File: config.mk
export PLATFORM = ihp-sg13g2
export DESIGN_NAME = dma_job_scheduler
export DESIGN_NICKNAME = d
export VERILOG_FILES = /design/src/rtl/dma_job_scheduler.sv
export SDC_FILE = /design/constraint.sdc
export NUM_CORES = 1
export LEC_CHECK = 0
export ABC_AREA = 1
export ABC_CLOCK_PERIOD_IN_PS = 5800
export BUFFER_PORTS_ARGS = -buffer_cell sg13g2_buf_1
export CORE_ASPECT_RATIO = 1.25
export CORE_MARGIN = 24
export CORE_UTILIZATION = 55
export CTS_BUF_LIST = sg13g2_buf_16
export DETAILED_ROUTE_END_ITERATION = 8
export GPL_ROUTABILITY_DRIVEN = 0
export PLACE_DENSITY = 0.9
export RECOVER_POWER = 50
export SLEW_MARGIN = 0
export SYNTH_ARGS = -nofsm -noshare
export SYNTH_HDL_FRONTEND = slang
export SYNTH_SLANG_ARGS = --single-unit
export TNS_END_PERCENT = 50
File: constraint.sdc
create_clock -name clk_i -period 5.8 [get_ports clk_i]
set_clock_uncertainty 0.15 [all_clocks]
set_input_delay 0.29 -clock clk_i [delete_from_list [all_inputs] [get_ports clk_i]]
set_output_delay 0.29 -clock clk_i [all_outputs]
set_load 0.005 [all_outputs]
File: src/rtl/dma_job_scheduler.sv
// dma_job_scheduler
//   Round-robin front end for the DMA register block. Accepts jobs from
//   NUM_REQ requesters and runs one at a time: CONFIG write, CTRL write with
//   start, STATUS polling, TRANSFER_COUNT read, ERROR_STATUS clear, then a
//   one-cycle completion report.
//
// Ports
//   clk_i, rst_i        clock, asynchronous active-high reset
//   req_valid_i         per-requester job request, held until accepted
//   req_wcount_i        15-bit word count per requester (slice i = [15*i+:15])
//   req_cfg_i           9-bit CONFIG value per requester (slice i = [9*i+:9])
//   req_io_mem_i        CTRL io_mem bit per requester
//   req_ready_o         one-hot, one-cycle accept pulse
//   done_valid_o        one-cycle completion pulse
//   done_id_o           requester of the completed job
//   done_count_o        raw TRANSFER_COUNT read, 0 on timeout
//   done_err_o          job timed out
//   busy_o              high from accept through the completion pulse
//   wr_en_o, rd_en_o    DMA register write / read strobes
//   addr_o, wdata_o     DMA register address / write data (0 when idle)
//   rdata_i             DMA read data, valid the cycle after rd_en_o
//
// state     | meaning
// ----------+---------------------------------------------------------
// IDLE      | wait for a request, pick one round-robin
// WR_CFG    | write CONFIG
// WR_CTRL   | write CTRL with start
// WAIT      | POLL_GAP idle cycles before the next STATUS read
// POLL_RD   | read STATUS
// POLL_CHK  | inspect STATUS: done, timed out, or poll again
// RD_CNT    | read TRANSFER_COUNT
// CNT_CHK   | capture TRANSFER_COUNT
// CLR_ERR   | write ERROR_STATUS clear mask
// REPORT    | completion pulse

module dma_job_scheduler #(
    parameter int NUM_REQ  = 4,
    parameter int POLL_GAP = 2,
    parameter int TIMEOUT  = 1024
) (
    input  logic                       clk_i,
    input  logic                       rst_i,
    input  logic [NUM_REQ-1:0]         req_valid_i,
    input  logic [NUM_REQ*15-1:0]      req_wcount_i,
    input  logic [NUM_REQ*9-1:0]       req_cfg_i,
    input  logic [NUM_REQ-1:0]         req_io_mem_i,
    output logic [NUM_REQ-1:0]         req_ready_o,
    output logic                       done_valid_o,
    output logic [$clog2(NUM_REQ)-1:0] done_id_o,
    output logic [31:0]                done_count_o,
    output logic                       done_err_o,
    output logic                       busy_o,
    output logic                       wr_en_o,
    output logic                       rd_en_o,
    output logic [31:0]                addr_o,
    output logic [31:0]                wdata_o,
    input  logic [31:0]                rdata_i
);

    localparam int IW  = $clog2(NUM_REQ);
    localparam int PCW = $clog2(TIMEOUT + 1);
    localparam int GW  = (POLL_GAP > 1) ? $clog2(POLL_GAP) : 1;

    localparam logic [GW-1:0]  GAP_INIT  = GW'(POLL_GAP - 1);
    localparam logic [PCW-1:0] POLL_MAX  = PCW'(TIMEOUT);
    localparam logic [IW-1:0]  LAST_INIT = IW'(NUM_REQ - 1);

    localparam logic [31:0] ADDR_CTRL   = 32'h0000_0404;
    localparam logic [31:0] ADDR_STATUS = 32'h0000_0414;
    localparam logic [31:0] ADDR_TCOUNT = 32'h0000_0418;
    localparam logic [31:0] ADDR_ERRSTS = 32'h0000_0420;
    localparam logic [31:0] ADDR_CONFIG = 32'h0000_0424;
    localparam logic [31:0] ERR_CLR_ALL = 32'h0000_001F;

    typedef enum logic [3:0] {
        S_IDLE,
        S_WR_CFG,
        S_WR_CTRL,
        S_WAIT,
        S_POLL_RD,
        S_POLL_CHK,
        S_RD_CNT,
        S_CNT_CHK,
        S_CLR_ERR,
        S_REPORT
    } state_t;

    state_t           state_q, state_d;
    logic [IW-1:0]    last_grant_q, last_grant_d;
    logic [IW-1:0]    id_q, id_d;
    logic [14:0]      wcount_q, wcount_d;
    logic [8:0]       cfg_q, cfg_d;
    logic             io_mem_q, io_mem_d;
    logic [PCW-1:0]   poll_cnt_q, poll_cnt_d;
    logic [GW-1:0]    gap_q, gap_d;
    logic [31:0]      count_q, count_d;
    logic             err_q, err_d;

    logic [NUM_REQ-1:0] req_ready_d;
    logic               done_valid_d;
    logic [IW-1:0]      done_id_d;
    logic [31:0]        done_count_d;
    logic               done_err_d;
    logic               busy_d;
    logic               wr_en_d;
    logic               rd_en_d;
    logic [31:0]        addr_d;
    logic [31:0]        wdata_d;

    logic [14:0] wcount_arr [NUM_REQ];
    logic [8:0]  cfg_arr    [NUM_REQ];

    always_comb begin
        for (int i = 0; i < NUM_REQ; i++) begin
            wcount_arr[i] = req_wcount_i[15*i +: 15];
            cfg_arr[i]    = req_cfg_i[9*i +: 9];
        end
    end

    // Round-robin: first valid requester after the last one granted.
    logic [IW-1:0] grant;
    logic          grant_vld;

    always_comb begin
        int idx;
        grant     = '0;
        grant_vld = 1'b0;
        idx       = 0;
        for (int k = 1; k <= NUM_REQ; k++) begin
            idx = (int'(last_grant_q) + k) % NUM_REQ;
            if (!grant_vld && req_valid_i[IW'(idx)]) begin
                grant     = IW'(idx);
                grant_vld = 1'b1;
            end
        end
    end

    always_comb begin
        state_d      = state_q;
        last_grant_d = last_grant_q;
        id_d         = id_q;
        wcount_d     = wcount_q;
        cfg_d        = cfg_q;
        io_mem_d     = io_mem_q;
        poll_cnt_d   = poll_cnt_q;
        gap_d        = gap_q;
        count_d      = count_q;
        err_d        = err_q;
        req_ready_d  = '0;

        case (state_q)
            S_IDLE: begin
                if (grant_vld) begin
                    req_ready_d[grant] = 1'b1;
                    last_grant_d       = grant;
                    id_d               = grant;
                    wcount_d           = wcount_arr[grant];
                    cfg_d              = cfg_arr[grant];
                    io_mem_d           = req_io_mem_i[grant];
                    poll_cnt_d         = '0;
                    count_d            = '0;
                    err_d              = 1'b0;
                    state_d            = S_WR_CFG;
                end
            end
            S_WR_CFG:  state_d = S_WR_CTRL;
            S_WR_CTRL: begin
                gap_d   = GAP_INIT;
                state_d = S_WAIT;
            end
            S_WAIT: begin
                if (gap_q == '0) begin
                    state_d = S_POLL_RD;
                end else begin
                    gap_d = gap_q - GW'(1);
                end
            end
            S_POLL_RD: begin
                poll_cnt_d = poll_cnt_q + PCW'(1);
                state_d    = S_POLL_CHK;
            end
            S_POLL_CHK: begin
                // STATUS[1] = done, STATUS[0] = busy
                if (rdata_i[1] && !rdata_i[0]) begin
                    state_d = S_RD_CNT;
                end else if (poll_cnt_q == POLL_MAX) begin
                    err_d   = 1'b1;
                    count_d = '0;
                    state_d = S_CLR_ERR;
                end else begin
                    gap_d   = GAP_INIT;
                    state_d = S_WAIT;
                end
            end
            S_RD_CNT:  state_d = S_CNT_CHK;
            S_CNT_CHK: begin
                count_d = rdata_i;
                state_d = S_CLR_ERR;
            end
            S_CLR_ERR: state_d = S_REPORT;
            S_REPORT:  state_d = S_IDLE;
            default:   state_d = S_IDLE;
        endcase

        // Outputs are registered, so they are decoded from the state being entered.
        wr_en_d      = 1'b0;
        rd_en_d      = 1'b0;
        addr_d       = '0;
        wdata_d      = '0;
        done_valid_d = 1'b0;
        done_id_d    = '0;
        done_count_d = '0;
        done_err_d   = 1'b0;
        busy_d       = (state_d != S_IDLE);

        case (state_d)
            S_WR_CFG: begin
                wr_en_d = 1'b1;
                addr_d  = ADDR_CONFIG;
                wdata_d = {23'h0, cfg_d};
            end
            S_WR_CTRL: begin
                wr_en_d = 1'b1;
                addr_d  = ADDR_CTRL;
                wdata_d = {15'h0, io_mem_d, wcount_d, 1'b1};
            end
            S_POLL_RD: begin
                rd_en_d = 1'b1;
                addr_d  = ADDR_STATUS;
            end
            S_RD_CNT: begin
                rd_en_d = 1'b1;
                addr_d  = ADDR_TCOUNT;
            end
            S_CLR_ERR: begin
                wr_en_d = 1'b1;
                addr_d  = ADDR_ERRSTS;
                wdata_d = ERR_CLR_ALL;
            end
            S_REPORT: begin
                done_valid_d = 1'b1;
                done_id_d    = id_d;
                done_count_d = count_d;
                done_err_d   = err_d;
            end
            default: ;
        endcase
    end

    always_ff @(posedge clk_i or posedge rst_i) begin
        if (rst_i) begin
            state_q      <= S_IDLE;
            last_grant_q <= LAST_INIT;
            id_q         <= '0;
            wcount_q     <= '0;
            cfg_q        <= '0;
            io_mem_q     <= 1'b0;
            poll_cnt_q   <= '0;
            gap_q        <= '0;
            count_q      <= '0;
            err_q        <= 1'b0;
            req_ready_o  <= '0;
            done_valid_o <= 1'b0;
            done_id_o    <= '0;
            done_count_o <= '0;
            done_err_o   <= 1'b0;
            busy_o       <= 1'b0;
            wr_en_o      <= 1'b0;
            rd_en_o      <= 1'b0;
            addr_o       <= '0;
            wdata_o      <= '0;
        end else begin
            state_q      <= state_d;
            last_grant_q <= last_grant_d;
            id_q         <= id_d;
            wcount_q     <= wcount_d;
            cfg_q        <= cfg_d;
            io_mem_q     <= io_mem_d;
            poll_cnt_q   <= poll_cnt_d;
            gap_q        <= gap_d;
            count_q      <= count_d;
            err_q        <= err_d;
            req_ready_o  <= req_ready_d;
            done_valid_o <= done_valid_d;
            done_id_o    <= done_id_d;
            done_count_o <= done_count_d;
            done_err_o   <= done_err_d;
            busy_o       <= busy_d;
            wr_en_o      <= wr_en_d;
            rd_en_o      <= rd_en_d;
            addr_o       <= addr_d;
            wdata_o      <= wdata_d;
        end
    end

endmodule

Word level (Yosys, flattened, before mapping) --
Index checks and enable logic that the tools add are counted.
Operators by class: add/sub/neg operators 6, multiply operators 0, div/mod/pow operators 0, $lt $le $gt $ge 7, equality and inequality tests 18, shift operators 0, multiplexer cells 67, bitwise gates (word level) 1, reductions and logical operators 18
Operators with widths (count):
- 32-bit 2-to-1 mux | 4
- 32-bit case mux with 3 select lines | 1
- 15-bit 2-to-1 mux | 4
- 11-bit case mux with 5 select lines | 1
- 17-bit case mux with 3 select lines | 1
- 9-bit 2-to-1 mux | 4
- 4-bit case mux with 9 select lines | 1
- 15-bit binary-select mux with 2-bit select | 1
- 1-bit 2-to-1 mux | 26
- 4-bit by 3-bit == test with 1-bit output (second input constant) | 6
- 4-bit 2-to-1 mux | 6
- 11-bit case mux with 2 select lines | 1
- 9-bit binary-select mux with 2-bit select | 1
- 2-bit by 4-bit < comparator with 1-bit output (second input constant) | 4
- 2-bit 2-to-1 mux | 7
- 4-bit by 2-bit == test with 1-bit output (second input constant) | 3
- 4-bit == test (second input constant) | 3
- 11-bit by 1-bit adder with 11-bit output (second input constant) | 1
- 11-bit == test (second input constant) | 1
- 11-bit 2-to-1 mux | 1
- 1-bit binary-select mux with 2-bit select | 5
- 4-bit by 1-bit == test with 1-bit output (second input constant) | 2
- 2-bit inequality test (second input constant) | 3
- 1-bit logical AND | 5
- 19 further kinds | 25
Word-level totals: bits in registers 185, latch bits 0, RAM bits 0, memory bits (read-only) 0, input bits 138, word-level logic and storage cells 137, memories 0

Logic depth before layout (Yosys ltp) --
Gate-level depths: netlist (run 1).
word-level depth 21, depth in mapped cells 18, mapped depth without buffers 15

Least setup slack after synthesis (run 1) --
No wires, ideal clock.
path kind register to register, from reg last_grant_q[0], to reg wdata_o[16], library setup time 127 ps, data arrival time 1238 ps, data required time 5523 ps, path slack 4285 ps, stages on the path, launching flop included 17, buffers on the path 3, period minus slack after synthesis 1515 ps, path through dfrbpq_1 > buf_16 > inv_8 > nand2_1 > nand2_2 > nor2_2 > nand2_2 > nand2_2 > nand2_2 > nand2_2 > nand2b_2 > buf_8 > nor2_2 > buf_8 > a21oi_2 > nor2b_2 > nor3_2
On the way: word-level cells in the longest chain between the ends 19, elaborated cells between the ends (all ways) 40
RTL lines:
- start: declaration | line 89 | logic [IW-1:0] last_grant_q, last_grant_d;
- start signal: assignment | line 274 | last_grant_q <= last_grant_d;
- parallel branches: the longest is 18 deep, another holds 2-bit by 1-bit adder with 2-bit output
- 17-bit case mux with 3 select lines (*) | line 216 | case (state_d)
- via wdata_d[16] | line 108 | logic [31:0] wdata_d;
- end signal: assignment | line 292 | wdata_o <= wdata_d;
- end: declaration | line 56 | output logic [31:0] wdata_o,
Mark *: on every way through the listed nets, which the timed path passes. The select of a mux whose other input is x is not followed. A chain may end at the register's enable or synchronous reset.

Final worst setup path (run 1) --
from reg last_grant_q[0], to reg busy_o
On the way: word-level cells in the longest chain between the ends 17, elaborated cells between the ends (all ways) 29
RTL lines:
- 2-bit by 1-bit adder with 2-bit output | line 130 | idx = (int'(last_grant_q) + k) % NUM_REQ;
- 1-bit binary-select mux with 2-bit select | line 131 | if (!grant_vld && req_valid_i[IW'(idx)]) begin
- 1-bit 2-to-1 mux (not written as such) (2 in series) | line 131
- 1-bit 2-to-1 mux | line 131
- 1-bit zero test | line 131
- 1-bit logical AND | line 131
- 1-bit 2-to-1 mux | line 131
- 1-bit zero test | line 131
- (+2 left out)
- 1-bit zero test | line 131
- 1-bit logical AND | line 131
- 1-bit 2-to-1 mux (*) | line 131
- 4-bit 2-to-1 mux (*) | line 153 | if (grant_vld) begin
- 4-bit case mux with 9 select lines (*) | line 151 | case (state_q)
- via state_d[0] | line 88 | state_t state_q, state_d;
- 4-bit nonzero test (*) | line 214 | busy_d = (state_d != S_IDLE);
- via busy_d | line 104 | logic busy_d;
- end signal: assignment | line 288 | busy_o <= busy_d;
- end: declaration | line 52 | output logic busy_o,
Mark *: on every way through the listed nets, which the timed path passes. The rest lies on a longest branch. The select of a mux whose other input is x is not followed.

==> flow_metrics.tcl, run 1 <==
set metrics [dict create \
    taps 0 \
    drc_errors 0 \
    num_antenna_cells 0 \
    synth_area_um2 11700 \
    ant_nets 0 \
    numCtsBuffers 49 \
    grt_pass1_vias 5905 \
    powerDensity_nw_per_um2 298 \
    worstSetupStartpointType "flop" \
    placed_area_um2 13100 \
    wire_per_inst_um 27.4 \
    ys_warn_count 1 \
    layout_setup_ws_ns 3.51 \
    layout-drive-gt1-share_pct 9.45 \
    grt_max_degree 17 \
    pre_cts_ws_ns 3.56 \
    grt_pass1_wl_mm 42.0 \
    area_growth_pct 31.1 \
    setup_viol 0 \
    ios 245 \
    die_h_um 211 \
    drt_iter0_drc 404 \
    hold_violations 0 \
    portBuffers 202 \
    drv_fanout 1 \
    worst_slew_pin_slew_ns 0.313 \
    gr-usage-all-layers_pct 9.92 \
    cts_num_sinks 133 \
    ir_drop_mv 6.02 \
    die-area_um2 37700 \
    vias_per_cell 5.63 \
    end_kind "flop" \
    cts_setup_buffers 0 \
    firstDrtPassIters 4 \
    tns_ns 0 \
    fin_crit_sh_pct 39.5 \
    fp-row-count 42 \
    holdCritStartpoint "rdata_i[13]" \
    synth_area_per_cell_um2 16.0 \
    critPathRequiredTime_ns 5.81 \
    criticalPathCategory "flop to flop" \
    nets 1151 \
    core-area_um2 20700 \
    rsz0062_at_grt "no" \
    period_minus_slack_ns 2.29 \
    syn_inst 732 \
    holdBufCountCts 0 \
    yosysUniqueCellTypes 35 \
    synth-main-ff-cell "dfrbpq_1" \
    cp_max_fo 8 \
    cts_tree "built" \
    fin_area_um2 15400 \
    dp_hpwl_mm 21.5 \
    clockBufferDepth 3 \
    die_w_um 179 \
    yosysSeqAreaShare_pct 55.6 \
    nFillCells 852 \
    start_util_pct 56.7 \
    root_buffer "buf_16" \
    outcome "complete, but fails checks" \
    vias 5722 \
    violations "max-fanout violations" \
    ctsResizeCount 0 \
    hp-class "input pin to flop" \
    antenna_found_initial 0 \
    leakage_uw 0.464 \
    reg2reg_from "last_grant_q[0]" \
    final-max-slew-violation-count 0 \
    fmax_mhz 436 \
    arrival_ns 2.30 \
    relSlewSlack_pct 87.5 \
    htreeDepth 5 \
    synth-seq-cells 133 \
    crit_start "last_grant_q[0]" \
    worstSkewPairLatency_ns 0.28 \
    p_total_uw 4570 \
    maxCapViolCount 0 \
    wirelength_mm 27.8 \
    path_clk_slew_ns 0.02 \
    grt-ovfl-total 0 \
]
-- layer usage --
layer | GRT usage, % | vias to the layer above | wire (um)
Metal4 | 0.0943 | 2 | 923
Metal5 | 0 | - | 2
Metal2 | 24.6 | 2619 | 14100
Metal3 | 15.9 | 161 | 12800
Metal1 | - | 2940 | -
-- registers in the layout, summed over array words and instances, names as in the netlist, 4 cells and up --
register and cells:
req_ready_o 4, done_count_o 32, wdata_o 17, wcount_q 15, poll_cnt_q 11, state_q 4, count_q 32, addr_o 5
-- worst paths after layout --
check                                  end  slack (ns)  cells after the start
setup / recovery                    busy_o        3.51                     14
hold / removal                 count_q[13]        0.05                      3
setup reg to reg                    busy_o        3.51                     14
hold reg to reg                 count_q[0]        0.14                      2
max in group asynchronous  done_count_o[3]        4.23                      7
min in group asynchronous  done_count_o[4]        0.14                      2
-- through the flow --
step	std cells	hold WS (ns)	util, %
6_report	1016	0.0503	74.3
5_1_grt	1016	0.0250	74.3
4_1_cts	1016	0.0218	74.3
3_5_place_dp	962	0.135	63.5
3_3_place_gp	962	0.129	63.5
2_1_floorplan	773	0.117	-
-- final cells by class --
cell class / instances / area, um^2 / area share, %
clock inverter: 5 / 27.2 / 0.177
inverter: 39 / 240 / 1.56
tie: 42 / 305 / 1.99
timing repair buffer: 261 / 1890 / 12.3
clock buffer: 49 / 2220 / 14.5
multi-input combinational: 487 / 4150 / 27.0
sequential: 133 / 6520 / 42.4
-- cell families (layout without fill, tap and decap cells) --
group / count (synthesis) / count (layout) / share of synthesized area [%]
and+or+nand+nor: 395 / 395 / 27.8
DFF: 133 / 133 / 55.6
buffers and inverters: 111 / 354 / 8.89
AOI/OAI and AO/OA: 90 / 90 / 7.35
xor gates and xnor gates: 2 / 2 / 0.248
other: 1 / 42 / 0.0620
-- cell usage in the layout (no fill, tap or decap), types with 16 or more instances in the layout --
| cell type | count |
|---|---|
| nand2_2 | 16 |
| nand3_1 | 44 |
| nor2b_1 | 24 |
| nor2_1 | 47 |
| buf_16 | 49 |
| buf_1 | 261 |
| a21oi_1 | 63 |
| dfrbpq_1 | 133 |
| nand2_1 | 205 |
| inv_1 | 39 |
| tielo | 42 |
-- Yosys cell counts (7+ instances only) --
| cell type | count | share of area (%) |
|---|---|---|
| a21oi_1 | 63 | 4.9 |
| a22oi_1 | 10 | 0.93 |
| and2_1 | 8 | 0.62 |
| buf_1 | 51 | 3.2 |
| buf_8 | 13 | 2.6 |
| dfrbpq_1 | 133 | 56 |
| inv_1 | 34 | 1.6 |
| nand2_1 | 205 | 13 |
| nand2_2 | 16 | 1.5 |
| nand2b_1 | 11 | 0.85 |
| nand3_1 | 44 | 3.4 |
| nor2_1 | 47 | 2.9 |
| nor2_2 | 12 | 1.1 |
| nor2b_1 | 24 | 1.9 |
| nor3_1 | 12 | 0.93 |
| nor3_2 | 7 | 0.98 |
| o21ai_1 | 12 | 0.93 |
-- power breakdown --
part	internal, uW	total, uW	switching (uW)
combinational	427	1250	827
sequential	1630	1700	62.1
clock	1220	1620	398
total	3280	4570	1290
-- critical path, stage by stage (launching register included) --
cell,delay [ns]
dfrbpq_1,0.21
buf_1,0.21
inv_8,0.06
nand2_1,0.06
nand2_2,0.07
nor2_2,0.11
inv_1,0.06
o21ai_1,0.18
nor2_2,0.11
buf_1,0.16
inv_4,0.08
buf_1,0.18
buf_1,0.20
nand3_1,0.13
or4_1,0.22
Power figures use the tool's default switching activity.
==> run 2, diff against run 1 <==
--- a/config.mk
+++ b/config.mk
@@ -6,15 +6,15 @@
 export NUM_CORES = 1
 export LEC_CHECK = 0
 export ABC_AREA = 1
-export ABC_CLOCK_PERIOD_IN_PS = 5800
+export ABC_CLOCK_PERIOD_IN_PS = 2000
 export BUFFER_PORTS_ARGS = -buffer_cell sg13g2_buf_1
 export CORE_ASPECT_RATIO = 1.25
 export CORE_MARGIN = 24
-export CORE_UTILIZATION = 55
+export CORE_UTILIZATION = 46
 export CTS_BUF_LIST = sg13g2_buf_16
 export DETAILED_ROUTE_END_ITERATION = 8
 export GPL_ROUTABILITY_DRIVEN = 0
-export PLACE_DENSITY = 0.9
+export PLACE_DENSITY = 0.8
 export RECOVER_POWER = 50
 export SLEW_MARGIN = 0
 export SYNTH_ARGS = -nofsm -noshare
==> constraint.sdc (replaced) <==
create_clock -name clk_i -period 2 [get_ports clk_i]
set_clock_uncertainty 0.15 [all_clocks]
set_input_delay 0.1 -clock clk_i [delete_from_list [all_inputs] [get_ports clk_i]]
set_output_delay 0.1 -clock clk_i [all_outputs]
set_load 0.005 [all_outputs]
==> flow_metrics.tcl, run 2 (synthesized netlist as in run 1, its figures left out) <==
set metrics [dict create \
    outcome "complete, but fails checks" \
    violations "max-fanout violations" \
    hp-class "input pin to flop" \
    criticalPathCategory "flop to flop" \
    dp_hpwl_mm 21.3 \
    die_w_um 191 \
    layout-drive-gt1-share_pct 9.96 \
    vias_per_cell 5.73 \
    num_antenna_cells 0 \
    ant_nets 0 \
    hold_violations 0 \
    start_util_pct 47.3 \
    area_growth_pct 47.3 \
    firstDrtPassIters 5 \
    path_clk_slew_ns 0.02 \
    core-area_um2 24800 \
    antenna_found_initial 0 \
    worst_slew_pin_slew_ns 0.416 \
    leakage_uw 0.648 \
    hold_path_depth 5 \
    end_kind "flop" \
    fin_crit_sh_pct 94.7 \
    drc_errors 0 \
    worstSetupStartpointType "flop" \
    die_h_um 226 \
    grt-ovfl-total 0 \
    critPathRequiredTime_ns 1.98 \
    ir_drop_mv 22.0 \
    relSlewSlack_pct 83.4 \
    reg_top3 "count_q x32, done_count_o x32, wdata_o x17" \
    cp_max_fo 8 \
    cts_num_sinks 133 \
    gr-usage-all-layers_pct 10.4 \
    grt_pass1_vias 6650 \
    wirelength_mm 33.9 \
    crit_start "last_grant_q[0]" \
    worstSkewPairLatency_ns 0.28 \
    drv_fanout 1 \
    wl_metal4_mm 2.06 \
    period_minus_slack_ns 1.89 \
    crit_path_frequent_cell "buf_1" \
    drt_iter0_drc 431 \
    crit_buf_inv 6 \
    wire_per_inst_um 29.9 \
    arrival_ns 1.87 \
    numCtsBuffers 49 \
    nets 1269 \
    root_buffer "buf_16" \
    layout_commonest_cell "buf_1" \
    holdPathEnd "wcount_q[4]" \
    critPathSlowestCell "dfrbpq_1" \
    nFillCells 1037 \
    cp_top_family "buffers and inverters" \
    placed_area_um2 13200 \
    grt_pass1_wl_mm 50.0 \
    taps 0 \
    multi_input_area_um2 4160 \
    clockBufferDepth 3 \
    fin_area_um2 17300 \
    fmax_mhz 528 \
    final_cell_mix "buf_1 (259), nand2_1 (204), dfrbpq_1 (133)" \
    wl_metal3_mm 15.0 \
    reg2reg_from "last_grant_q[0]" \
    path_cells "buf_4, inv_8, nand2_1, nand2_2, nor2_2, buf_1, inv_1, o21ai_1, nor2_2, buf_1, buf_1, o21ai_1, nor3_1, nor3_1" \
    reg2reg_slack_ns 0.11 \
    portBuffers 202 \
    fp-row-count 46 \
    worstReg2RegEnd "wdata_o[10]" \
    holdWs_ns 0.0320 \
    slowest_delay_ns 0.18 \
    seq_area_um2 6520 \
    ios 245 \
    vias 6496 \
    grt_max_degree 17 \
    p_total_uw 13800 \
    reg2regPathDepth 14 \
    setup_viol 0 \
    die-area_um2 43200 \
    cts_tree "built" \
    htreeDepth 5 \
    crit_cells 14 \
    final-max-slew-violation-count 0 \
    metal2_length_mm 16.8 \
    maxCapViolCount 0 \
    rsz0062_at_grt "yes" \
    powerDensity_nw_per_um2 801 \
    holdCritStartpoint "req_wcount_i[19]" \
]
==> run 2: cell types whose count changed in the layout (fill, tap and decap cells not counted) <==
cell           delta
buf_8             +3
buf_4             +2
nand2_2           +1
buf_1             -2
nand2_1           -1
nor2b_1           -1
dlygate4sd3_1   +105
buf_2            +10
nor2b_2           +1
==> run 2: worst max path at each step <==
stage,to,slack [ns]
global placement,wdata_o[14],0.19
global route,wdata_o[10],-0.03
finish,wdata_o[10],0.11
detailed placement,wdata_o[15],0.09
CTS,wdata_o[15],0.07
floorplan,addr_o[10],0.38
==> run 2: where the power goes <==
part	total [uW]	switching, uW	internal, uW
Sequential	4900	168	4740
Combinational	4170	2630	1540
Clock	4740	1190	3550
Total	13800	3980	9830
==> run 2: final cells by class <==
class / count / area share, %
Sequential cell: 133 / 37.8
Tie cell: 42 / 1.77
Clock buffer: 49 / 12.9
Multi-Input combinational cell: 487 / 24.1
Clock inverter: 5 / 0.158
Inverter: 39 / 1.39
Timing Repair Buffer: 379 / 21.9
==> run 2: worst register-to-register path: stages (launching register included) <==
cell      delay, ns
dfrbpq_1       0.18
buf_4          0.14
inv_8          0.05
nand2_1        0.05
nand2_2        0.07
nor2_2         0.12
buf_1          0.10
inv_1          0.03
o21ai_1        0.13
nor2_2         0.13
buf_1          0.13
buf_1          0.16
o21ai_1        0.09
nor3_1         0.09
nor3_1         0.13
==> run 2: through the flow <==
step                      util (%)  TNS (ns)  setup slack, ns  std cells
after floorplan                  -         0            0.380        773
after global placement        53.4         0            0.195        971
after detailed placement      53.4         0           0.0918        971
after CTS                     69.4         0           0.0697       1130
after global routing          69.6   -0.0375          -0.0316       1134
final                         69.6         0            0.107       1134
==> run 2: repair_timing <==
item | in CTS | in global routing
hold buffers | 105 | 0
gates resized for setup | 0 | 12
setup buffers | 0 | 4
setup endpoints to repair | 0 | 25
endpoints found under the hold margin | 101 | 0
==> run 2: layer usage <==
layer | part of all wire [%] | vias up | global-route usage [%]
Metal1 | - | 3173 | -
Metal5 | 0.056 | - | 0
Metal4 | 6.1 | 6 | 1.08
Metal3 | 44 | 267 | 16.1
Metal2 | 50 | 3050 | 25.5
==> run 3, diff against run 2 <==
--- a/config.mk
+++ b/config.mk
@@ -6,7 +6,7 @@
 export NUM_CORES = 1
 export LEC_CHECK = 0
 export ABC_AREA = 1
-export ABC_CLOCK_PERIOD_IN_PS = 2000
+export ABC_CLOCK_PERIOD_IN_PS = 1700
 export BUFFER_PORTS_ARGS = -buffer_cell sg13g2_buf_1
 export CORE_ASPECT_RATIO = 1.25
 export CORE_MARGIN = 24
@@ -16,6 +16,7 @@
 export GPL_ROUTABILITY_DRIVEN = 0
 export PLACE_DENSITY = 0.8
 export RECOVER_POWER = 50
+export SKIP_CTS_REPAIR_TIMING = 1
 export SLEW_MARGIN = 0
 export SYNTH_ARGS = -nofsm -noshare
 export SYNTH_HDL_FRONTEND = slang
==> constraint.sdc (replaced) <==
create_clock -name clk_i -period 1.7 [get_ports clk_i]
set_clock_uncertainty 0.15 [all_clocks]
set_input_delay 0.085 -clock clk_i [delete_from_list [all_inputs] [get_ports clk_i]]
set_output_delay 0.085 -clock clk_i [all_outputs]
set_load 0.005 [all_outputs]
==> flow_metrics.tcl, run 3 (synthesized netlist as in run 1, its figures left out) <==
set metrics [dict create \
    final_cell_mix "buf_1 (271), nand2_1 (189), dfrbpq_1 (131)" \
    rsz0062_at_grt "yes" \
    cts_num_sinks 133 \
    setup_viol 19 \
    grt_pass1_vias 5779 \
    area_growth_pct 51.8 \
    critPathRequiredTime_ns 1.70 \
    core-area_um2 24800 \
    reg2regPathDepth 16 \
    htreeDepth 5 \
    vias 6753 \
    violations "max-fanout violations, negative setup slack" \
    numCtsBuffers 49 \
    grt-ovfl-total 0 \
    end_kind "flop" \
    ant_nets 0 \
    powerDensity_nw_per_um2 972 \
    cp_max_fo 8 \
    drc_errors 0 \
    die_h_um 226 \
    fin_crit_sh_pct 105 \
    cts_tree "built" \
    final-max-slew-violation-count 0 \
    die_w_um 191 \
    fmax_mhz 561 \
    path_cells "buf_8, inv_8, nand2_2, nand2_2, nor2_2, nand4_1, nand2_1, nor2b_2, buf_8, nand2_2, inv_4, buf_8, nand2_1, nand3_1, nor2b_1, nor3_2" \
    vias_per_cell 5.83 \
    criticalPathCategory "flop to flop" \
    reg_top3 "count_q x32, done_count_o x32, wdata_o x17" \
    taps 0 \
    reg2reg_from "last_grant_q[0]" \
    outcome "complete, but fails checks" \
    ir_drop_mv 18.3 \
    root_buffer "buf_16" \
    hold_violations 0 \
    gr-usage-all-layers_pct 8.51 \
    holdWs_ns 0.0141 \
    worstSkewPairLatency_ns 0.28 \
    fin_area_um2 17800 \
    grt_max_degree 17 \
    start_util_pct 47.3 \
    critPathSlowestCell "dfrbpq_2" \
    pre_cts_ws_ns -0.0655 \
    crit_cells 16 \
    num_antenna_cells 0 \
    antenna_found_initial 0 \
    period_minus_slack_ns 1.78 \
    layout_setup_ws_ns -0.0817 \
    slowest_delay_ns 0.19 \
    dp_hpwl_mm 21.6 \
    p_total_uw 17300 \
    wirelength_mm 34.8 \
    maxCapViolCount 0 \
    wire_per_inst_um 30.0 \
    crit_start "last_grant_q[0]" \
    hp-class "input pin to flop" \
    firstDrtPassIters 5 \
    worst_slew_pin_slew_ns 0.290 \
    nFillCells 992 \
    cp_top_family "simple AND/OR/NAND/NOR gates" \
    worstSetupStartpointType "flop" \
    drt_iter0_drc 413 \
    drv_fanout 1 \
    relSlewSlack_pct 88.4 \
    ios 245 \
    portBuffers 202 \
    crit_buf_inv 5 \
    die-area_um2 43200 \
    layout_commonest_cell "buf_1" \
    leakage_uw 0.626 \
    clockBufferDepth 3 \
    placed_area_um2 13400 \
    nets 1294 \
    holdCritStartpoint "req_wcount_i[9]" \
    hold_path_depth 5 \
    grt_pass1_wl_mm 41.2 \
    arrival_ns 1.78 \
    fp-row-count 46 \
    layout-drive-gt1-share_pct 14.0 \
    path_clk_slew_ns 0.02 \
]
-- run 3: changes by cell type in the layout (fill, tap and decap cells not counted), moves of 7 or more --
cell     previous run  this run
buf_8               3        14
buf_4               2         9
a21oi_1            63        53
nand2_1           204       189
buf_1             259       271
nand2_2            17        32
a21oi_2             4        14
-- run 3: worst paths after layout --
check                           slack [ns]              end
worst min register to register        0.14      count_q[14]
worst min-delay path                  0.01      wcount_q[9]
worst max-delay path                 -0.08      wdata_o[14]
max in group asynchronous             0.82  done_count_o[4]
min in group asynchronous             0.14       state_q[3]
worst max register to register       -0.08      wdata_o[14]
-- run 3: stage by stage --
| step | utilization [%] | std cells | setup TNS [ns] |
|---|---|---|---|
| after floorplan | - | 773 | 0 |
| after global placement | 54.0 | 981 | -0.130 |
| after detailed placement | 54.0 | 981 | -0.389 |
| after CTS | 63.1 | 1035 | -1.21 |
| after global routing | 71.7 | 1159 | -3.35 |
| final | 71.7 | 1159 | -0.634 |
-- run 3: report_power, final --
| part | internal (uW) | switching, uW |
|---|---|---|
| Combinational | 2530 | 3420 |
| Clock | 4170 | 1370 |
| Sequential | 5580 | 206 |
| Total | 12300 | 5000 |
-- run 3: worst register-to-register path, stage delays in order (launching register included) --
cell and delay, ns:
dfrbpq_2 0.19, buf_8 0.09, inv_8 0.03, nand2_2 0.03
nand2_2 0.07, nor2_2 0.12, nand4_1 0.17, nand2_1 0.08
nor2b_2 0.10, buf_8 0.11, nand2_2 0.05, inv_4 0.05
buf_8 0.09, nand2_1 0.04, nand3_1 0.09, nor2b_1 0.15
nor3_2 0.06
-- run 3: layout make-up --
type | count | area (um^2) | share of cell area [%]
inverters | 39 | 241 | 1.36
flip-flops and latches | 133 | 6520 | 36.7
clock inverters | 5 | 27.2 | 0.153
clock buffers | 49 | 2220 | 12.5
multi-input cells | 487 | 4290 | 24.1
repair buffers | 404 | 4170 | 23.5
tie cells | 42 | 305 | 1.71
-- run 3: per-layer routing --
metal / GRT usage (%) / vias up / wire (um)
Metal5: 0 / - / 0
Metal4: 0.0103 / 0 / 2050
Metal3: 14.2 / 341 / 15000
Metal2: 20.4 / 3188 / 17800
Metal1: - / 3224 / -
